Note: the PDK is modified. The flow below ran on ASAP7 with modified .lib files, in which the cells' delays, pin capacitances and power were randomly rescaled. The results are therefore not those of the original ASAP7. The other PDK files (.lef, .gds, wire RC) are unchanged.

<file path="config.mk">
export PLATFORM = asap7
export DESIGN_NAME = adc_sample_scheduler
export DESIGN_NICKNAME = d
export VERILOG_FILES = /design/src/rtl/adc_sched_pkg.sv /design/src/rtl/adc_sample_scheduler_block_avg.sv /design/src/rtl/adc_sample_scheduler.sv
export SDC_FILE = /design/constraint.sdc
export NUM_CORES = 1
export LEC_CHECK = 0
export BUFFER_PORTS_ARGS = -buffer_cell BUFx2_ASAP7_75t_R
export CORE_ASPECT_RATIO = 1.1
export CORE_UTILIZATION = 54
export CORNER = TC
export CTS_CLUSTER_DIAMETER = 25
export CTS_CLUSTER_SIZE = 16
export DETAILED_ROUTE_END_ITERATION = 10
export PLACE_DENSITY = 0.82
export SYNTH_ARGS = -nofsm -noshare
export SYNTH_HDL_FRONTEND = slang
export SYNTH_SLANG_ARGS = --single-unit
export TC_NLDM_LIB_FILES = /design/modified/asap7sc7p5t_AO_RVT_TT_nldm_211120.lib /design/modified/asap7sc7p5t_INVBUF_RVT_TT_nldm_220122.lib /design/modified/asap7sc7p5t_OA_RVT_TT_nldm_211120.lib /design/modified/asap7sc7p5t_SIMPLE_RVT_TT_nldm_211120.lib /design/modified/asap7sc7p5t_SEQ_RVT_TT_nldm_220123.lib
</file>
<file path="constraint.sdc">
# times in ps, capacitances in fF
create_clock -name i_clk_100k -period 340 [get_ports i_clk_100k]
set_input_delay 51 -clock i_clk_100k [delete_from_list [all_inputs] [get_ports i_clk_100k]]
set_output_delay 51 -clock i_clk_100k [all_outputs]
set_load 10 [all_outputs]
</file>
<file path="src/rtl/adc_sched_pkg.sv">
// adc_sched_pkg: shared types and defaults for the ADS1115 sample scheduler.
//   state_t    - supervisor FSM states
//   DEF_*      - default parameter values
//   acc_width  - width of the per-channel signed block accumulator
package adc_sched_pkg;

    typedef enum logic [1:0] {
        S_IDLE = 2'd0,
        S_HOLD = 2'd1,
        S_RUN  = 2'd2
    } state_t;

    localparam int unsigned SAMPLE_W         = 16;
    localparam int unsigned DEF_AVG_LOG2     = 2;
    localparam int unsigned DEF_TIMEOUT_CYC  = 20000;
    localparam int unsigned DEF_RST_HOLD_CYC = 4;

    // Accumulator wide enough to sum 2^avg_log2 full-scale signed samples.
    function automatic int unsigned acc_width(input int unsigned avg_log2);
        return SAMPLE_W + avg_log2;
    endfunction

endpackage

</file>
<file path="src/rtl/adc_sample_scheduler_block_avg.sv">
// adc_block_avg: per-channel block averager.
//   clk, rst   - clock, async active-high reset
//   sample     - signed 16-bit sample, accepted when strobe = 1
//   strobe     - new sample for this channel
//   clear      - discard the partial block (priority over strobe)
//   avg        - signed block average, sum >>> AVG_LOG2 (rounds toward -inf)
//   avg_valid  - one-cycle strobe when avg updates
module adc_block_avg
    import adc_sched_pkg::*;
#(
    parameter int unsigned AVG_LOG2 = DEF_AVG_LOG2
) (
    input  logic        clk,
    input  logic        rst,
    input  logic [15:0] sample,
    input  logic        strobe,
    input  logic        clear,
    output logic [15:0] avg,
    output logic        avg_valid
);

    localparam int unsigned ACC_W = acc_width(AVG_LOG2);
    localparam int unsigned CNT_W = (AVG_LOG2 > 0) ? AVG_LOG2 : 1;
    localparam logic [CNT_W-1:0] CNT_LAST = CNT_W'((1 << AVG_LOG2) - 1);

    logic signed [ACC_W-1:0] acc;
    logic signed [ACC_W-1:0] sum_c;
    logic signed [ACC_W-1:0] shifted_c;
    logic signed [15:0]      sample_s;
    logic [CNT_W-1:0]        cnt;

    // Sign-extend the sample into the accumulator width and form the block result.
    assign sample_s  = sample;
    assign sum_c     = acc + ACC_W'(sample_s);
    assign shifted_c = sum_c >>> AVG_LOG2;

    // Accumulate, emit the average on the last sample of the block.
    always_ff @(posedge clk or posedge rst) begin
        if (rst) begin
            acc       <= '0;
            cnt       <= '0;
            avg       <= '0;
            avg_valid <= 1'b0;
        end else begin
            avg_valid <= 1'b0;
            if (clear) begin
                acc <= '0;
                cnt <= '0;
            end else if (strobe) begin
                if (cnt == CNT_LAST) begin
                    avg       <= shifted_c[15:0];
                    avg_valid <= 1'b1;
                    acc       <= '0;
                    cnt       <= '0;
                end else begin
                    acc <= sum_c;
                    cnt <= cnt + CNT_W'(1);
                end
            end
        end
    end

endmodule

</file>
<file path="src/rtl/adc_sample_scheduler.sv">
// adc_sample_scheduler: supervisor and post-processor for the ADS1115 I2C controller.
//   i_clk_100k, i_rst       - clock (rising edge), async active-high reset
//   i_enable                - run request; low holds the controller in reset
//   i_adc_data, i_adc_chn   - controller result and toggling channel flag
//   o_adc_rst_n             - controller reset, registered
//   o_ch0/1_data, o_valid, o_valid_chn - demuxed raw samples and strobe
//   o_ch0/1_avg, o_avg_valid           - per-channel block averages and strobes
//   o_fault, o_restart_cnt  - sticky watchdog fault, saturating restart count
module adc_sample_scheduler
    import adc_sched_pkg::*;
#(
    parameter int unsigned AVG_LOG2     = DEF_AVG_LOG2,
    parameter int unsigned TIMEOUT_CYC  = DEF_TIMEOUT_CYC,
    parameter int unsigned RST_HOLD_CYC = DEF_RST_HOLD_CYC
) (
    input  logic        i_clk_100k,
    input  logic        i_rst,
    input  logic        i_enable,
    input  logic [15:0] i_adc_data,
    input  logic        i_adc_chn,
    output logic        o_adc_rst_n,
    output logic [15:0] o_ch0_data,
    output logic [15:0] o_ch1_data,
    output logic        o_valid,
    output logic        o_valid_chn,
    output logic [15:0] o_ch0_avg,
    output logic [15:0] o_ch1_avg,
    output logic [1:0]  o_avg_valid,
    output logic        o_fault,
    output logic [7:0]  o_restart_cnt
);

    localparam int unsigned WD_W   = $clog2(TIMEOUT_CYC + 1);
    localparam int unsigned HOLD_W = $clog2(RST_HOLD_CYC + 1);
    localparam logic [WD_W-1:0]   WD_LAST   = WD_W'(TIMEOUT_CYC);
    localparam logic [HOLD_W-1:0] HOLD_LAST = HOLD_W'(RST_HOLD_CYC - 1);

    state_t            state;
    state_t            state_nxt;
    logic              chn_d;
    logic [WD_W-1:0]   wd_cnt;
    logic [HOLD_W-1:0] hold_cnt;
    logic              tog_c;
    logic              wd_expire_c;
    logic              restart_c;
    logic              acc_clear_c;

    // Next state; toggles only count in S_RUN so the controller's forced flag is ignored.
    always_comb begin
        state_nxt   = state;
        tog_c       = 1'b0;
        wd_expire_c = 1'b0;
        restart_c   = 1'b0;
        acc_clear_c = 1'b1;
        case (state)
            S_IDLE: begin
                if (i_enable) state_nxt = S_HOLD;
            end
            S_HOLD: begin
                if (!i_enable)                  state_nxt = S_IDLE;
                else if (hold_cnt == HOLD_LAST) state_nxt = S_RUN;
            end
            S_RUN: begin
                tog_c       = (i_adc_chn != chn_d);
                // A sample arriving in the expiry cycle keeps the controller alive.
                wd_expire_c = !tog_c && (wd_cnt == WD_LAST);
                restart_c   = i_enable && wd_expire_c;
                acc_clear_c = !i_enable || wd_expire_c;
                if (!i_enable)       state_nxt = S_IDLE;
                else if (wd_expire_c) state_nxt = S_HOLD;
            end
            default: state_nxt = S_IDLE;
        endcase
    end

    // State, counters and the registered controller reset.
    always_ff @(posedge i_clk_100k or posedge i_rst) begin
        if (i_rst) begin
            state       <= S_IDLE;
            chn_d       <= 1'b1;
            hold_cnt    <= '0;
            wd_cnt      <= '0;
            o_adc_rst_n <= 1'b0;
        end else begin
            state       <= state_nxt;
            chn_d       <= i_adc_chn;
            o_adc_rst_n <= (state_nxt == S_RUN);
            hold_cnt    <= (state == S_HOLD) ? hold_cnt + HOLD_W'(1) : '0;
            // Zero on entry to S_RUN, on every qualified sample, and outside S_RUN.
            if (state == S_RUN && state_nxt == S_RUN && !tog_c)
                wd_cnt <= wd_cnt + WD_W'(1);
            else
                wd_cnt <= '0;
        end
    end

    // Raw sample demux and watchdog bookkeeping.
    always_ff @(posedge i_clk_100k or posedge i_rst) begin
        if (i_rst) begin
            o_ch0_data    <= '0;
            o_ch1_data    <= '0;
            o_valid       <= 1'b0;
            o_valid_chn   <= 1'b0;
            o_fault       <= 1'b0;
            o_restart_cnt <= '0;
        end else begin
            o_valid <= tog_c;
            if (tog_c) begin
                o_valid_chn <= i_adc_chn;
                if (i_adc_chn) o_ch1_data <= i_adc_data;
                else           o_ch0_data <= i_adc_data;
            end
            if (restart_c) begin
                o_fault <= 1'b1;
                if (o_restart_cnt != 8'hFF) o_restart_cnt <= o_restart_cnt + 8'd1;
            end
        end
    end

    adc_block_avg #(.AVG_LOG2(AVG_LOG2)) u_avg_ch0 (
        .clk       (i_clk_100k),
        .rst       (i_rst),
        .sample    (i_adc_data),
        .strobe    (tog_c && !i_adc_chn),
        .clear     (acc_clear_c),
        .avg       (o_ch0_avg),
        .avg_valid (o_avg_valid[0])
    );

    adc_block_avg #(.AVG_LOG2(AVG_LOG2)) u_avg_ch1 (
        .clk       (i_clk_100k),
        .rst       (i_rst),
        .sample    (i_adc_data),
        .strobe    (tog_c && i_adc_chn),
        .clear     (acc_clear_c),
        .avg       (o_ch1_avg),
        .avg_valid (o_avg_valid[1])
    );

endmodule
</file>
<file path="asap7_excerpts/config.mk">
# Some lines of asap7/config.mk
# A value set with ?= is a default, which the design's own settings replace.
export DONT_USE_CELLS          = *x1p*_ASAP7* *xp*_ASAP7*
export DONT_USE_CELLS          += SDF* ICG*
export IO_PLACER_H             ?= M4
export IO_PLACER_V             ?= M5
export MIN_ROUTING_LAYER       ?= M2
export MIN_CLK_ROUTING_LAYER   ?= M4
export MAX_ROUTING_LAYER       ?= M7
</file>
<file path="asap7_excerpts/tech.lef">
# Some lines of asap7/lef/asap7_tech_1x_201209.lef
LAYER M2
  TYPE ROUTING ;
  DIRECTION HORIZONTAL ;
  WIDTH 0.018 ;
  PITCH 0.045 0.036 ;
END M2
LAYER M3
  TYPE ROUTING ;
  DIRECTION VERTICAL ;
  PITCH 0.036 ;
  WIDTH 0.018 ;
END M3
LAYER M4
  TYPE ROUTING ;
  DIRECTION HORIZONTAL ;
  PITCH 0.048 ;
  WIDTH 0.024 ;
END M4
LAYER M5
  TYPE ROUTING ;
  DIRECTION VERTICAL ;
  PITCH 0.048 ;
  WIDTH 0.024 ;
END M5
LAYER M6
  TYPE ROUTING ;
  DIRECTION HORIZONTAL ;
  PITCH 0.064 ;
  WIDTH 0.032 ;
END M6
LAYER M7
  TYPE ROUTING ;
  DIRECTION VERTICAL ;
  PITCH 0.064 ;
  WIDTH 0.032 ;
  TYPE ROUTING ;
  DIRECTION VERTICAL ;
END M7
# Some lines of asap7/lef/asap7sc7p5t_28_R_1x_220121a.lef
SITE asap7sc7p5t
  CLASS CORE ;
  SIZE 0.054 BY 0.270 ;
END asap7sc7p5t
</file>
<file path="asap7_excerpts/setRC.tcl">
# Some lines of asap7/setRC.tcl
# Resistance in kohm and capacitance in fF, per um of wire. Final timing uses extracted values instead.
set_layer_rc -layer M2 -resistance 4.62311E-02 -capacitance 1.84542E-01
set_layer_rc -layer M3 -resistance 3.63251E-02 -capacitance 1.53955E-01
set_layer_rc -layer M4 -resistance 2.03083E-02 -capacitance 1.89434E-01
set_layer_rc -layer M5 -resistance 1.93005E-02 -capacitance 1.71593E-01
set_layer_rc -layer M6 -resistance 1.18619E-02 -capacitance 1.76146E-01
set_layer_rc -layer M7 -resistance 1.25311E-02 -capacitance 1.47030E-01
set_wire_rc -signal -resistance 3.23151E-02 -capacitance 1.73323E-01
set_wire_rc -clock -resistance 5.13971E-02 -capacitance 1.44549E-01
</file>
<file path="asap7_excerpts/modified/cells.lib">
/* modified .lib (not the original values) */
/* An excerpt, not the whole library; the values are the modified ones that the flow read. Cells:
   for some kinds of gate, the type with the most total area after synthesis (run 1). It also covers
   part of the worst setup path after synthesis (run 1). Delay tables are given for some arcs of
   that path, cut to the rows and columns near its slews and loads. Of an arc's conditions, only
   those that set its delay on the path are kept. The other tables are samples, cut to their first
   index points. All files have the units and conditions of the first. Everything else is left out.
   */
/* /design/modified/asap7sc7p5t_AO_RVT_TT_nldm_211120.lib (modified) */
library (asap7sc7p5t_AO_RVT_TT_nldm_211120) {
  delay_model : table_lookup;
  capacitive_load_unit (1,ff);
  leakage_power_unit : "1pW";
  time_unit : "1ps";
  voltage_unit : "1V";
  input_threshold_pct_fall : 50;
  input_threshold_pct_rise : 50;
  nom_voltage : 0.7;
  output_threshold_pct_fall : 50;
  output_threshold_pct_rise : 50;
  slew_lower_threshold_pct_fall : 10;
  slew_lower_threshold_pct_rise : 10;
  slew_upper_threshold_pct_fall : 90;
  slew_upper_threshold_pct_rise : 90;
  lu_table_template (delay_template_7x7_x1) {
    variable_1 : input_net_transition;
    variable_2 : total_output_net_capacitance;
  }
  cell (AO21x1_ASAP7_75t_R) {
    area : 0.08748;
    leakage_power () {
      value : 118.906;
    }
    pin (Y) {
      direction : output;
      function : "(A1 * A2) + (B)";
    }
    pin (A1) {
      direction : input;
      capacitance : 0.405898;
    }
    pin (A2) {
      direction : input;
      capacitance : 0.416115;
    }
    pin (B) {
      direction : input;
      capacitance : 0.416638;
    }
  }
  cell (AO32x1_ASAP7_75t_R) {
    area : 0.11664;
    pin (Y) {
      direction : output;
      function : "(A1 * A2 * A3) + (B1 * B2)";
      timing () {
        related_pin : "B2";
        timing_sense : positive_unate;
        timing_type : combinational;
        when : "(A1 * A2 * !A3 * B1)";
        cell_fall (delay_template_7x7_x1) {
          index_1 ("5, 10, 20");
          index_2 ("0.72, 1.44");
          values ( \
            "26.9229, 30.187", \
            "28.3087, 31.5421", \
            "31.2295, 34.4736" \
          );
        }
      }
    }
    pin (A1) {
      direction : input;
      capacitance : 0.366751;
    }
    pin (A2) {
      direction : input;
      capacitance : 0.304317;
    }
    pin (A3) {
      direction : input;
      capacitance : 0.339689;
    }
    pin (B1) {
      direction : input;
      capacitance : 0.323427;
    }
    pin (B2) {
      direction : input;
      capacitance : 0.292827;
    }
  }
}
/* /design/modified/asap7sc7p5t_INVBUF_RVT_TT_nldm_220122.lib (modified) */
library (asap7sc7p5t_INVBUF_RVT_TT_nldm_211120) {
  lu_table_template (delay_template_7x7_x1) {
    variable_1 : input_net_transition;
    variable_2 : total_output_net_capacitance;
  }
  cell (BUFx2_ASAP7_75t_R) {
    area : 0.0729;
    leakage_power () {
      value : 139.155;
    }
    pin (Y) {
      direction : output;
      function : "A";
      timing () {
        related_pin : "A";
        timing_sense : positive_unate;
        timing_type : combinational;
        cell_fall (delay_template_7x7_x1) {
          index_1 ("5, 10");
          index_2 ("1.44, 2.88, 5.76");
          values ( \
            "17.9149, 20.8722, 25.9771", \
            "19.5497, 22.528, 27.6335" \
          );
        }
      }
    }
    pin (A) {
      direction : input;
      capacitance : 0.496879;
    }
  }
  cell (INVx1_ASAP7_75t_R) {
    area : 0.04374;
    leakage_power () {
      value : 31.2069;
    }
    pin (Y) {
      direction : output;
      function : "!A";
      timing () {
        related_pin : "A";
        timing_sense : negative_unate;
        timing_type : combinational;
        cell_fall (delay_template_7x7_x1) {
          index_1 ("10, 20, 40");
          index_2 ("0.72, 1.44");
          values ( \
            "6.78746, 8.94045", \
            "8.89337, 11.7694", \
            "11.6767, 15.6839" \
          );
        }
      }
    }
    pin (A) {
      direction : input;
      capacitance : 0.551736;
    }
  }
}
/* /design/modified/asap7sc7p5t_OA_RVT_TT_nldm_211120.lib (modified) */
library (asap7sc7p5t_OA_RVT_TT_nldm_211120) {
  lu_table_template (delay_template_7x7_x1) {
    variable_1 : input_net_transition;
    variable_2 : total_output_net_capacitance;
  }
  power_lut_template (power_template_7x7_x1) {
    variable_1 : input_transition_time;
    variable_2 : total_output_net_capacitance;
  }
  cell (OA21x2_ASAP7_75t_R) {
    area : 0.10206;
    leakage_power () {
      value : 177.822;
    }
    pin (Y) {
      direction : output;
      function : "(A1 * B) + (A2 * B)";
      timing () {
        related_pin : "A1";
        timing_sense : positive_unate;
        timing_type : combinational;
        cell_rise (delay_template_7x7_x1) {
          index_1 ("10, 20, 40");
          index_2 ("1.44, 2.88");
          values ( \
            "16.6882, 19.4079", \
            "19.1311, 21.8095", \
            "23.2513, 25.9877" \
          );
        }
      }
      internal_power () {
        related_pin : "B";
        when : "(!A1 * A2)";
        rise_power (power_template_7x7_x1) {
          index_1 ("5, 10");
          index_2 ("1.44, 2.88");
          values ( \
            "0.109844, 0.115153", \
            "0.107503, 0.112651" \
          );
        }
      }
    }
    pin (A1) {
      direction : input;
      capacitance : 0.52695;
    }
    pin (A2) {
      direction : input;
      capacitance : 0.555646;
    }
    pin (B) {
      direction : input;
      capacitance : 0.544021;
    }
  }
}
/* /design/modified/asap7sc7p5t_SIMPLE_RVT_TT_nldm_211120.lib (modified) */
library (asap7sc7p5t_SIMPLE_RVT_TT_nldm_211120) {
  lu_table_template (delay_template_7x7_x1) {
    variable_1 : input_net_transition;
    variable_2 : total_output_net_capacitance;
  }
  power_lut_template (power_template_7x7_x1) {
    variable_1 : input_transition_time;
    variable_2 : total_output_net_capacitance;
  }
  cell (AND2x2_ASAP7_75t_R) {
    area : 0.08748;
    pin (Y) {
      direction : output;
      function : "(A * B)";
      timing () {
        related_pin : "A";
        timing_sense : positive_unate;
        timing_type : combinational;
        cell_fall (delay_template_7x7_x1) {
          index_1 ("5, 10, 20");
          index_2 ("1.44, 2.88, 5.76");
          values ( \
            "11.9951, 13.8743, 17.0651", \
            "13.035, 14.9722, 18.1171", \
            "15.2518, 17.1189, 20.2851" \
          );
        }
      }
    }
    pin (A) {
      direction : input;
      capacitance : 0.420494;
    }
    pin (B) {
      direction : input;
      capacitance : 0.4579;
    }
  }
  cell (AND3x1_ASAP7_75t_R) {
    area : 0.08748;
    leakage_power () {
      value : 59.4484;
    }
    pin (Y) {
      direction : output;
      function : "(A * B * C)";
    }
    pin (A) {
      direction : input;
      capacitance : 0.513087;
    }
    pin (B) {
      direction : input;
      capacitance : 0.481123;
    }
    pin (C) {
      direction : input;
      capacitance : 0.480492;
    }
  }
  cell (MAJx2_ASAP7_75t_R) {
    area : 0.13122;
    leakage_power () {
      value : 194.675;
    }
    pin (Y) {
      direction : output;
      function : "(A * B) + (A * C) + (B * C)";
      timing () {
        related_pin : "C";
        timing_sense : positive_unate;
        timing_type : combinational;
        when : "(!A * B)";
        cell_fall (delay_template_7x7_x1) {
          index_1 ("5, 10, 20");
          index_2 ("1.44, 2.88");
          values ( \
            "21.9531, 24.8297", \
            "23.2692, 26.1493", \
            "25.6009, 28.4818" \
          );
        }
      }
    }
    pin (A) {
      direction : input;
      capacitance : 0.543832;
    }
    pin (B) {
      direction : input;
      capacitance : 1.02622;
    }
    pin (C) {
      direction : input;
      capacitance : 0.872699;
    }
  }
  cell (NAND2x1_ASAP7_75t_R) {
    area : 0.08748;
    leakage_power () {
      value : 68.4266;
    }
    pin (Y) {
      direction : output;
      function : "(!A) + (!B)";
      timing () {
        related_pin : "A";
        timing_sense : negative_unate;
        timing_type : combinational;
        cell_rise (delay_template_7x7_x1) {
          index_1 ("5, 10");
          index_2 ("0.72, 1.44, 2.88");
          values ( \
            "6.74512, 8.67185, 12.4298", \
            "7.86013, 9.8501, 13.5955" \
          );
        }
      }
    }
    pin (A) {
      direction : input;
      capacitance : 0.901067;
    }
    pin (B) {
      direction : input;
      capacitance : 0.901201;
    }
  }
  cell (NOR2x1_ASAP7_75t_R) {
    area : 0.08748;
    leakage_power () {
      value : 100.937;
    }
    pin (Y) {
      direction : output;
      function : "(!A * !B)";
      timing () {
        related_pin : "A";
        timing_sense : negative_unate;
        timing_type : combinational;
        cell_rise (delay_template_7x7_x1) {
          index_1 ("5, 10");
          index_2 ("0.72, 1.44");
          values ( \
            "8.45149, 11.0064", \
            "9.82071, 12.3957" \
          );
        }
      }
    }
    pin (A) {
      direction : input;
      capacitance : 0.761034;
    }
    pin (B) {
      direction : input;
      capacitance : 0.773057;
    }
  }
  cell (OR2x2_ASAP7_75t_R) {
    area : 0.08748;
    leakage_power () {
      value : 141.175;
    }
    pin (Y) {
      direction : output;
      function : "(A) + (B)";
      timing () {
        related_pin : "A";
        timing_sense : positive_unate;
        timing_type : combinational;
        cell_rise (delay_template_7x7_x1) {
          index_1 ("5, 10, 20");
          index_2 ("1.44, 2.88, 5.76");
          values ( \
            "14.5783, 17.2365, 21.9918", \
            "15.9683, 18.6391, 23.3966", \
            "18.6216, 21.2579, 26.0134" \
          );
        }
      }
    }
    pin (A) {
      direction : input;
      capacitance : 0.344568;
    }
    pin (B) {
      direction : input;
      capacitance : 0.35412;
    }
  }
  cell (TIEHIx1_ASAP7_75t_R) {
    area : 0.04374;
    leakage_power () {
      value : 0.605015;
    }
    pin (H) {
      direction : output;
      function : "1";
    }
  }
  cell (XNOR2x2_ASAP7_75t_R) {
    area : 0.16038;
    leakage_power () {
      value : 276.748;
    }
    pin (Y) {
      direction : output;
      function : "(A * B) + (!A * !B)";
      timing () {
        related_pin : "B";
        timing_sense : negative_unate;
        timing_type : combinational;
        when : "!A";
        cell_fall (delay_template_7x7_x1) {
          index_1 ("5, 10, 20");
          index_2 ("1.44, 2.88, 5.76");
          values ( \
            "34.4708, 38.1616, 44.1624", \
            "35.9692, 39.6259, 45.632", \
            "38.6206, 42.3018, 48.2999" \
          );
        }
      }
      internal_power () {
        related_pin : "B";
        when : "!A";
        rise_power (power_template_7x7_x1) {
          index_1 ("5, 10, 20");
          index_2 ("1.44, 2.88");
          values ( \
            "0.244845, 0.248764", \
            "0.242866, 0.246622", \
            "0.239951, 0.243707" \
          );
        }
      }
    }
    pin (A) {
      direction : input;
      capacitance : 0.807304;
    }
    pin (B) {
      direction : input;
      capacitance : 0.780489;
    }
  }
}
/* /design/modified/asap7sc7p5t_SEQ_RVT_TT_nldm_220123.lib (modified) */
library (asap7sc7p5t_SEQ_RVT_TT_nldm_220123) {
  lu_table_template (delay_template_7x7) {
    variable_1 : input_net_transition;
    variable_2 : total_output_net_capacitance;
  }
  power_lut_template (passive_power_template_7x1) {
    variable_1 : input_transition_time;
  }
  cell (DFFASRHQNx1_ASAP7_75t_R) {
    area : 0.37908;
    leakage_power () {
      value : 158.705;
    }
    pin (QN) {
      direction : output;
      function : "IQN";
      timing () {
        related_pin : "CLK";
        timing_sense : non_unate;
        timing_type : rising_edge;
        cell_rise (delay_template_7x7) {
          index_1 ("5, 10");
          index_2 ("0.72, 1.44");
          values ( \
            "34.3616, 37.8366", \
            "35.5172, 38.9911" \
          );
        }
      }
    }
    pin (CLK) {
      direction : input;
      capacitance : 0.337916;
      internal_power () {
        when : "(!D * !RESETN * !SETN * !QN)";
        rise_power (passive_power_template_7x1) {
          index_1 ("5, 10, 20");
          values ( \
            "0.130837, 0.129413, 0.127022" \
          );
        }
      }
    }
    pin (D) {
      direction : input;
      capacitance : 0.410026;
    }
    pin (RESETN) {
      direction : input;
      capacitance : 0.540047;
    }
    pin (SETN) {
      direction : input;
      capacitance : 0.787999;
    }
    ff (IQN,IQNN) {
      clear : "!SETN";
      clocked_on : "CLK";
      next_state : "!D";
      preset : "!RESETN";
    }
  }
}
</file>
The following results are with the modified .lib, not the original.
Word-level counts from Yosys, hierarchy flattened --
Cells that the tools add are included. Widths: inputs -> output; s select.
Word-level totals: register bits 139, input bits 20, output and inout bits 78, word-level logic and storage cells 85
Cells by class: add/subtract/negate cells 7, equality and inequality tests 9, muxes and demuxes 29, bitwise logic cells 2, reduce and logical (&&, ||, !) cells 19
Operator list (count):
- $mux 18 | 6
- $add 18x16->18 | 2
- $mux 2 | 11
- $add 15x1->15 const B | 1
- $eq 15x15->1 const B | 1
- $mux 15 | 1
- $mux 1 | 9
- $add 8x1->8 const B | 1
- $eq 2x2->1 const B | 4
- $ne 8x8->1 const B | 1
- $logic_and 1x1->1 | 6
- $pmux 2 s3 | 1
- $reduce_and 2->1 | 3
- $reduce_and 3->1 | 2
- $add 2x1->2 const B | 2
- $logic_not 1->1 | 4
- $reduce_bool 2->1 | 2
- $add 3x1->3 const B | 1
- $eq 3x2->1 const B | 1
- $mux 3 | 1
- $eq 2x1->1 const B | 1
- $logic_not 2->1 | 1
- $not 1->1 | 2
- $logic_or 1x1->1 | 1
- $ne 1x1->1 | 1

Longest topological paths before layout --
Gate-level depths: netlist (run 1).
word-level depth 10, mapped depth 13, depth with buffers taken out 12

By module --
A second synthesis (run 1) with hierarchy kept.
Second synthesis, totals: cells, all modules 918, area total of the unflattened synthesis 128.246 µm²
By module, submodules not included:
- adc_block_avg | instances 2, cells an instance 317, area an instance 42.588 µm², seq. area each 14.026 µm²
- adc_sample_scheduler | instances 1, cells an instance 284, area an instance 43.069 µm², seq. area each 24.261 µm²

Worst setup path after synthesis (run 1) --
Ideal clock, no wire load.
path kind in2reg, start point in i_adc_data[0], end point reg u_avg_ch0.acc[14], setup time 5.2 ps, data arrival time 299.3 ps, data required time 334.8 ps, path slack 35.5 ps, stages on the path 12, buffers on the path 1, cells stage by stage AND2x2 > FAx1 > INVx1 > MAJx2 > MAJx2 > AO21x1 > AO21x1 > AOI21x1 > OA21x2 > XNOR2x2 > AO32x1 > BUFx2
Between the ends: longest elaborated chain between the ends 4
Ends and longest elaborated chain:
- start, declared | line adc_sample_scheduler.sv:19 | input logic [15:0] i_adc_data,
- $add 18x16->18 | line adc_sample_scheduler_block_avg.sv:34 | assign sum_c = acc + ACC_W'(sample_s);
- $mux 18 | line adc_sample_scheduler_block_avg.sv:50 | if (cnt == CNT_LAST) begin
- $mux 18 | line adc_sample_scheduler_block_avg.sv:49 | end else if (strobe) begin
- $mux 18 | line adc_sample_scheduler_block_avg.sv:46 | if (clear) begin
- end signal, assigned | line adc_sample_scheduler_block_avg.sv:56 | acc <= sum_c;
- end, declared | line adc_sample_scheduler_block_avg.sv:26 | logic signed [ACC_W-1:0] acc;
Every way passes these cells. The select of a mux whose other input is x is not followed. A chain may end at the register's enable or synchronous reset.

Worst setup path after layout (run 1) --
start point reg wd_cnt[0], end point reg wd_cnt[13]
Between the ends: longest elaborated chain between the ends 9
Ends and longest elaborated chain:
- start, declared | line adc_sample_scheduler.sv:41 | logic [WD_W-1:0] wd_cnt;
- start signal, assigned | line adc_sample_scheduler.sv:91 | wd_cnt <= wd_cnt + WD_W'(1);
- $eq 15x15->1 | line adc_sample_scheduler.sv:66 | wd_expire_c = !tog_c && (wd_cnt == WD_LAST);
- $logic_and 1x1->1 | line adc_sample_scheduler.sv:66
- $mux 2 | line adc_sample_scheduler.sv:70 | else if (wd_expire_c) state_nxt = S_HOLD;
- $mux 2 | line adc_sample_scheduler.sv:69 | if (!i_enable) state_nxt = S_IDLE;
- $pmux 2 s3 | line adc_sample_scheduler.sv:55 | case (state)
- $eq 2x2->1 | line adc_sample_scheduler.sv:90 | if (state == S_RUN && state_nxt == S_RUN && !tog_c)
- $logic_and 1x1->1 (2 in series) | line adc_sample_scheduler.sv:90
- $mux 15 * | line adc_sample_scheduler.sv:90
Every way passes the cells marked *; elsewhere a longest branch is shown, timed or not.

Cells and area after synthesis (run 1), for the excerpt's cell types --
Cells by type:
- DFFASRHQNx1 | count 138, area of all instances 52.313 µm²
- XNOR2x2 | count 58, area of all instances 9.302 µm²
- OA21x2 | count 60, area of all instances 6.124 µm²
- INVx1 | count 138, area of all instances 6.036 µm²
- AO21x1 | count 66, area of all instances 5.774 µm²
- NAND2x1 | count 58, area of all instances 5.074 µm²
- BUFx2 | count 68, area of all instances 4.957 µm²
- AND3x1 | count 45, area of all instances 3.937 µm²
- AND2x2 | count 44, area of all instances 3.849 µm²
- NOR2x1 | count 29, area of all instances 2.537 µm²
- OR2x2 | count 28, area of all instances 2.449 µm²
- MAJx2 | count 8, area of all instances 1.050 µm²
- AO32x1 | count 7, area of all instances 0.816 µm²
- TIEHIx1 | count 1, area of all instances 0.044 µm²
- types not in the excerpt (25) | count 167, area of all instances 21.403 µm²
- all cells | count 915, area of all instances 125.665 µm²

Cell delays on the worst setup path before layout (run 1) --
Ideal clock, no wire load.
Start of the path: path kind in2reg, input arrival 51.0 ps
Arc by arc:
- AND2x2 | arc A -> Y, edge in and out fall -> fall, slew at the input 0.0 ps, fanout 2, load 2.26 fF, cell delay 12.0 ps
- FAx1 | arc CI -> CON, edge in and out fall -> rise, slew at the input 7.6 ps, fanout 2, load 1.33 fF, cell delay 19.7 ps
- INVx1 | arc A -> Y, edge in and out rise -> fall, slew at the input 35.4 ps, fanout 1, load 0.87 fF, cell delay 11.8 ps
- MAJx2 | arc C -> Y, edge in and out fall -> fall, slew at the input 12.7 ps, fanout 1, load 0.87 fF, cell delay 22.8 ps
- MAJx2 | arc C -> Y, edge in and out fall -> fall, slew at the input 8.4 ps, fanout 4, load 2.41 fF, cell delay 24.8 ps
- AO21x1 | arc A1 -> Y, edge in and out fall -> fall, slew at the input 12.6 ps, fanout 3, load 1.61 fF, cell delay 24.1 ps
- AO21x1 | arc A1 -> Y, edge in and out fall -> fall, slew at the input 14.6 ps, fanout 2, load 1.62 fF, cell delay 24.8 ps
- AOI21x1 | arc A1 -> Y, edge in and out fall -> rise, slew at the input 14.7 ps, fanout 2, load 1.22 fF, cell delay 13.3 ps
- OA21x2 | arc A1 -> Y, edge in and out rise -> rise, slew at the input 17.4 ps, fanout 1, load 0.78 fF, cell delay 17.3 ps
- XNOR2x2 | arc B -> Y, edge in and out rise -> fall, slew at the input 7.0 ps, fanout 2, load 0.69 fF, cell delay 33.2 ps
- AO32x1 | arc B2 -> Y, edge in and out fall -> fall, slew at the input 9.6 ps, fanout 1, load 0.50 fF, cell delay 27.2 ps
- BUFx2 | arc A -> Y, edge in and out fall -> fall, slew at the input 9.9 ps, fanout 1, load 0.41 fF, cell delay 17.4 ps
At the end point: data arrival time 299.3 ps, data required time 334.8 ps, path slack 35.5 ps

The following results are with the modified .lib, not the original.
==> impl_metrics.ini, run 1 <==
[critical_path]
crit_required_ps = 404
crit_fanout = 5
r2r_start = wd_cnt[0]
end_kind = register
critPathKind = register to register
cp-startpoint = wd_cnt[0]
start_kind = register
worst_ep_arrival_time_ps = 370

[clock_network]
path_clk_slew_ps = 13
cts-root-buf = BUFx4
cts_made_buffers = 17
cts_setup_buffers = 0
cts_max_path_buffers = 2
clk_latency_ps = 79
cts_tree = built
cts_sinks = 138
cts_max_level = 4

[detailed_routing]
routedWlPerCell_um = 1.92
via_per_inst = 6.89
drtIter0Drc = 206
first_pass_iters = 4
wl_um = 2370
antenna_left = 0
drc = 0
dr_total_vias = 8476

[floorplanning]
rows = 58
die_w_um = 16.5
die_height_um = 18
core_um2 = 227
dieArea_um2 = 298
ios = 98
initial_core_util_pct = 55.4

[timing]
rsz0062_at_grt = false
max_freq_ghz = 3.26
timing.setup.tns_ps = 0
slew_viol_final = 0
fin_crit_ps = 306
slew_headroom_pct = 52.7
finalWorstSetupSlack_ps = 33.6
post-route-period-util_pct = 90.1
worst_slew_pin_slew_ps = 151
hold_viol_final = 0
fin_skew_ps = 4.92
report.final.setup_viol = 0

[power]
power_uw = 762
vdd_drop_max_mv = 2.43
p_leak_uw = 0.0949
power_density_nw_per_um2 = 5380

[logic_synthesis]
synthTopCellsByCount = DFFASRHQNx1, INVx1, BUFx2, AO21x1, OA21x2
ys_async_sr_fraction_pct = 100
yosysWarnings = 1
synth_area_per_cell_um2 = 0.137
synthFlopType = DFFASRHQNx1
yosysTopAreaCell = DFFASRHQNx1
synth_top_cell_area_share_pct = 41.6
syn_area_um2 = 126
synth.distinct_cells = 39
ys_ff_latch = 138
synthCells = 915
synth_area_leaders = DFFASRHQNx1, XNOR2x2, OA21x2
yosysSeqAreaShare_pct = 41.6

[final_layout]
area_delta_synth_final_pct = 12.8
design_area_um2 = 142
antennaDiodeCount = 0
nNetsFinal = 1125
drive_above_1_share_pct = 34.6

[placement]
place_congestion = 0.575
dpl_cell_area_um2 = 137
portBuffers = 97
dp_hpwl_um = 1770
pre_cts_slack_ps = 15.4

[global_route]
grt_overflow_total = 0
grt_max_degree = 61
grt_pass1_wl_um = 3800
grt_usage_pct = 9.70
grt_pass1_vias = 7612

[run]
maxCapViolCount = 0

[min_path]
hold_path.class = input pin to asynchronous set/reset pin

[run_status]
status = finished clean
worst paths after layout:
path / to / slack [ps] / cells past startpoint
setup reg to reg: wd_cnt[13] / 34 / 9
max in group asynchronous: o_ch0_data[2] / 241 / 3
setup / recovery: wd_cnt[13] / 34 / 9
min in group i_clk_100k: o_ch1_data[0] / 4 / 2
hold reg to reg: u_avg_ch1.acc[1] / 37 / 1
hold / removal: o_restart_cnt[2] / 4 / 2
sequential cells by signal, indices dropped and copies added (netlist names):
register             flops
o_restart_cnt            8
o_valid                  1
o_adc_rst_n              1
wd_cnt                  15
o_fault                  1
u_avg_ch0.acc           18
o_valid_chn              1
u_avg_ch1.acc           18
o_ch0_data              16
u_avg_ch0.avg           16
o_ch1_data              16
chn_d                    1
u_avg_ch1.avg           16
u_avg_ch0.cnt            2
u_avg_ch0.avg_valid      1
u_avg_ch1.cnt            2
hold_cnt                 3
state                    1
u_avg_ch1.avg_valid      1
kinds of logic (layout without fill, tap and decap cells):
logic type               count (synthesis)  in the layout  share of synthesized area, %
AND/OR/NAND/NOR                        251            251                          18.1
buffers and inverters                  218            281                          9.75
AO/OA/AOI/OAI                          215            215                          18.8
flip-flops                             138            138                          41.6
XOR/XNOR                                82             82                          10.5
adder cells (fa/ha/maj)                 10             10                          1.16
other                                    1            138                        0.0348
cell type report:
| cell class | count | area (µm²) |
|---|---|---|
| fillers | 1170 | 84.9 |
| well taps | 116 | 3.38 |
| multi-input cells | 558 | 61.1 |
| inverters | 139 | 6.12 |
| flip-flops and latches | 138 | 52.3 |
| tie cells | 138 | 6.04 |
| repair buffers | 111 | 8.49 |
| clock buffers | 18 | 3.48 |
| clock inverters | 13 | 0.889 |
stage by stage:
step,utilization [%],std cells,hold slack [ps]
final,62.6,1231,3.62
after global routing,62.6,1231,0.219
after CTS,62.5,1230,0.245
after detailed placement,60.5,1197,36.9
after global placement,60.5,1197,36.8
after floorplan,-,1052,35.7
placed cells by master (no fill, tap or decap), types with 8 or more instances in the layout:
master / n
AND2x2: 44
AND3x1: 45
AO21x1: 66
BUFx10: 16
BUFx2: 100
DFFASRHQNx1: 138
INVx1: 137
MAJx2: 8
NAND2x1: 58
NOR2x1: 29
OA211x2: 20
OA21x2: 60
OAI21x1: 21
OAI22x1: 11
OR2x2: 28
OR3x1: 25
TIEHIx1: 138
XNOR2x2: 58
XOR2x2: 17
power breakdown:
group | switching, µW | leakage [µW] | internal, µW | total [µW]
Combinational | 184 | 0.0767 | 60.5 | 244
Clock | 162 | 0.00583 | 156 | 318
Sequential | 16.1 | 0.0124 | 184 | 200
Total | 362 | 0.0949 | 400 | 762
worst max-delay path, stage by stage, from the launching register on:
cell	delay (ps)
DFFASRHQNx1	49
OR3x1	30
OR2x2	22
OR3x1	29
OR2x2	22
OR3x1	29
OR3x1	30
OR3x1	31
XOR2x2	36
AND2x2	11
repair_timing:
| action | CTS | global route |
|---|---|---|
| setup endpoints to repair | 0 | 0 |
| hold buffers | 2 | 1 |
| gates resized for setup | 0 | 0 |
| hold endpoints to repair | 2 | 1 |
layer usage:
metal / track usage [%] / routed length (µm) / up-vias
M1: - / - / 3169
M2: 22.8 / 836 / 4671
M3: 20.2 / 1220 / 567
M4: 2.36 / 263 / 69
M5: 2.04 / 49 / 0
M6: 0 / 0 / 0
M7: 0 / 0 / -
(Power assumes the default switching activity.)
==> inputs of run 2 (changes only) <==
- REMOVE_ABC_BUFFERS: not set -> 1
The following results are with the modified .lib, not the original.
==> run 2 against run 1 <==
Effect of this change: the flow now finishes with violations (hold timing); clock power up 25%; final area rose by 1.0%; clock skew is 0.86 ps higher; critical path type unchanged.
==> impl_metrics.ini, run 2 (synthesis gave the netlist of run 1 again) <==
[timing]
hold_viol_final = 1
worst_slew_pin_slew_ps = 216
post-route-period-util_pct = 91.0
slew_headroom_pct = 32.5
rsz0062_at_grt = false
fin_crit_ps = 309
max_freq_ghz = 3.23
slew_viol_final = 0
fin_skew_ps = 5.78
report.final.setup_viol = 0
whs_ps = -2.10

[power]
p_leak_uw = 0.0976
vdd_drop_max_mv = 2.67
power_density_nw_per_um2 = 5890
power_uw = 844

[clock_network]
cts_sinks = 138
cts_max_path_buffers = 2
cts_max_level = 4
path_clk_slew_ps = 14
cts_tree = built
hold_buffers = 3
cts_setup_buffers = 0
post_cts_resized = 0
cts_made_buffers = 17
cts-root-buf = BUFx4
clk_latency_ps = 80

[floorplanning]
core_um2 = 227
die_w_um = 16.5
initial_core_util_pct = 55.4
rows = 58
die_height_um = 18
dieArea_um2 = 298
ios = 98

[critical_path]
start_kind = register
end_kind = register
crit_fanout = 5
worst_ep_arrival_time_ps = 375
critPathKind = register to register
reg2reg_depth = 9
crit_required_ps = 405
r2r_slack_ps = 31

[global_route]
grt_max_degree = 67
grt_pass1_wl_um = 3940
grt_pass1_vias = 7992
grt_usage_pct = 10.1
grt_overflow_total = 0

[placement]
dp_hpwl_um = 1770
place_congestion = 0.562
portBuffers = 97

[run_status]
status = finished, violations left
violations = hold timing

[detailed_routing]
routedWlPerCell_um = 1.95
antenna_left = 0
drtIter0Drc = 212
first_pass_iters = 6
dr_total_vias = 8539
drc = 0
wl_um = 2410
via_per_inst = 6.92

[final_layout]
drive_above_1_share_pct = 34.8
antennaDiodeCount = 0
nNetsFinal = 1127
layout_common_cells = DFFASRHQNx1, TIEHIx1, INVx1, BUFx2, AO21x1
area_delta_synth_final_pct = 14.0
final_util_pct = 63.2
reg.largest.list = u_avg_ch0.acc: 18 flops, u_avg_ch1.acc: 18 flops
fill_cells = 1155

[run]
maxCapViolCount = 0

[min_path]
hold_path.class = input pin to asynchronous set/reset pin
## run 2: metrics by stage
step | cell area [µm²] | worst slack [ps] | TNS (ps) | instances
5_1_grt | 143 | 21.2 | 0 | 1234
6_report | 143 | 30.6 | 0 | 1234
4_1_cts | 143 | 33.2 | 0 | 1233
3_3_place_gp | 137 | 18.2 | 0 | 1198
2_1_floorplan | 126 | -23.4 | -27.5 | 973
3_5_place_dp | 137 | 13.4 | 0 | 1198
## run 2: layer usage
metal	vias to the layer above	GRT usage (%)	part of all wire, %	routed length [µm]
M7	-	0	0	0
M6	0	0	0	0
M5	0	2.11	2.2	53
M4	67	2.55	10	246
M3	536	21.6	53	1270
M2	4760	22.7	35	844
M1	3176	-	-	-
## run 2: worst max-delay path, cell delays in order, from the launching register on
cell and delay, ps:
DFFASRHQNx1 51, OR3x1 31, OR2x2 22, OR3x1 29, OR2x2 22, OR3x1 29, OR3x1 31, OR3x1 32
XOR2x2 36, AND2x2 11
## run 2: where the power goes
part           switching, µW  internal [µW]  total (µW)
Combinational            184           60.5         245
Sequential              16.4            184         200
Clock                    168            231         399
Total                    369            475         844
## run 2: area by class of cell
type	count	area, µm²	area share (%)
Inverter	139	6.12	4.27
Timing Repair Buffer	113	8.59	5.99
Clock buffer	24	5.15	3.59
Multi-Input combinational cell	558	61.1	42.6
Tie cell	138	6.04	4.21
Sequential cell	138	52.3	36.5
Clock inverter	8	0.612	0.427
Tap cell	116	3.38	2.36
## run 2: path summary, 6_finish.rpt
| kind | startpoint | to |
|---|---|---|
| max | wd_cnt[0] | wd_cnt[13] |
| min in group i_clk_100k | i_adc_data[13] | o_ch1_data[13] |
| max in group asynchronous | i_rst | wd_cnt[6] |
| max reg2reg | wd_cnt[0] | wd_cnt[13] |
| min | i_rst | u_avg_ch1.acc[0] |
| min reg2reg | u_avg_ch1.acc[1] | u_avg_ch1.acc[1] |
==> inputs of run 3 (changes only) <==
- MAX_ROUTING_LAYER: not set -> M5
The following results are with the modified .lib, not the original.
==> run 3 against run 2 <==
Effect of this change: the flow now finishes without violations; non-clock buffer count unchanged; wire length down 1.3%; global-route usage up 2.9 points; sequential power about the same; core utilization down 0.26 points; via count down 0.32%; critical path depth unchanged; final area down 0.41%; largest power group unchanged.
==> impl_metrics.ini, run 3 (synthesis gave the netlist of run 1 again) <==
[clock_network]
cts_max_path_buffers = 2
cts_setup_buffers = 0
cts_made_buffers = 17
clk_latency_ps = 80
cts_max_level = 4
cts_sinks = 138
path_clk_slew_ps = 15
cts_tree = built
cts-root-buf = BUFx4

[timing]
worst_slew_pin_slew_ps = 180
post-route-period-util_pct = 91.0
report.final.setup_viol = 0
slew_headroom_pct = 43.6
finalWorstSetupSlack_ps = 30.6
max_freq_ghz = 3.23
hold_viol_final = 0
fin_skew_ps = 5.92
whs_ps = 6.55
rsz0062_at_grt = false
timing.setup.tns_ps = 0
slew_viol_final = 0
fin_crit_ps = 309

[placement]
place_congestion = 0.637
dp_hpwl_um = 1760
pre_cts_slack_ps = 15.0
portBuffers = 97

[critical_path]
r2r_slack_ps = 31
r2r_start = wd_cnt[1]
cp-startpoint = wd_cnt[1]
end_kind = register
crit_fanout = 4
reg2reg_depth = 9
start_kind = register
crit_required_ps = 405
worst_ep_arrival_time_ps = 374
critPathKind = register to register

[detailed_routing]
dr_total_vias = 8512
m4_length_um = 219
drtIter0Drc = 256
first_pass_iters = 5
antenna_left = 0
via_per_inst = 6.90
routedWlPerCell_um = 1.93
m2_length_um = 858
wl_um = 2380
drc = 0
m3_length_um = 1240

[min_path]
hold_path.class = input pin to register
holdCritStartpoint = i_adc_data[13]
min_path_cells = 2

[global_route]
grt_usage_pct = 13.0
grt_pass1_wl_um = 3890
grt_max_degree = 67
grt_pass1_vias = 7957
grt_overflow_total = 0

[floorplanning]
die_w_um = 16.5
dieArea_um2 = 298
rows = 58
ios = 98
initial_core_util_pct = 55.4
die_height_um = 18
core_um2 = 227

[final_layout]
layout_common_cells = DFFASRHQNx1, TIEHIx1, INVx1, BUFx2, AO21x1
nNetsFinal = 1127
antennaDiodeCount = 0
reg.largest.list = u_avg_ch0.acc: 18 flops, u_avg_ch1.acc: 18 flops
area_delta_synth_final_pct = 13.5
final_util_pct = 63.0
drive_above_1_share_pct = 34.8

[power]
vdd_drop_max_mv = 2.49
power_density_nw_per_um2 = 5700
p_leak_uw = 0.0964

[run_status]
status = finished clean

[run]
maxCapViolCount = 0
## run 3: through the flow
step	power [µW]	std cells	instance area (µm²)
after global placement	446	1198	137
after floorplan	395	973	126
after detailed placement	448	1198	137
after global routing	845	1234	143
final	813	1234	143
after CTS	815	1233	143
## run 3: path summary, 6_finish.rpt
path | to
min in group asynchronous | u_avg_ch1.acc[0]
max reg2reg | wd_cnt[13]
min | o_ch1_data[13]
min reg2reg | o_valid_chn
max | wd_cnt[13]
max in group asynchronous | u_avg_ch1.acc[14]
## run 3: timing repair
action	4_1_cts	5_1_grt
hold buffers	3	1
hold endpoints to repair	2	1
gates resized for setup	0	0
## run 3: area by class of cell
cell class	count	area (µm²)
clock buffer	21	4.43
clock inverter	11	0.802
fill	1163	84.0
inverter	139	6.12
multi-input combinational	558	61.1
sequential	138	52.3
tap	116	3.38
tie	138	6.04
timing repair buffer	113	8.53
## run 3: worst max-delay path: stages, from the launching register on
cell,delay (ps)
DFFASRHQNx1,48
OR3x1,31
OR2x2,23
OR3x1,29
OR2x2,22
OR3x1,29
OR3x1,31
OR3x1,32
XOR2x2,36
AND2x2,11
## run 3: where the power goes
| part | internal [µW] | switching (µW) |
|---|---|---|
| clock | 200 | 169 |
| sequential | 184 | 15.9 |
| combinational | 60.5 | 185 |
## run 3: routing by layer
layer  global-route usage (%)  share of wire (%)  up-vias
M1                          -                  -     3175
M2                       22.8                 36     4749
M3                       21.0                 52      519
M6                          -                  0        0
M5                       2.49                2.7        0
M4                       2.16                9.2       69
M7                          -                  0        -
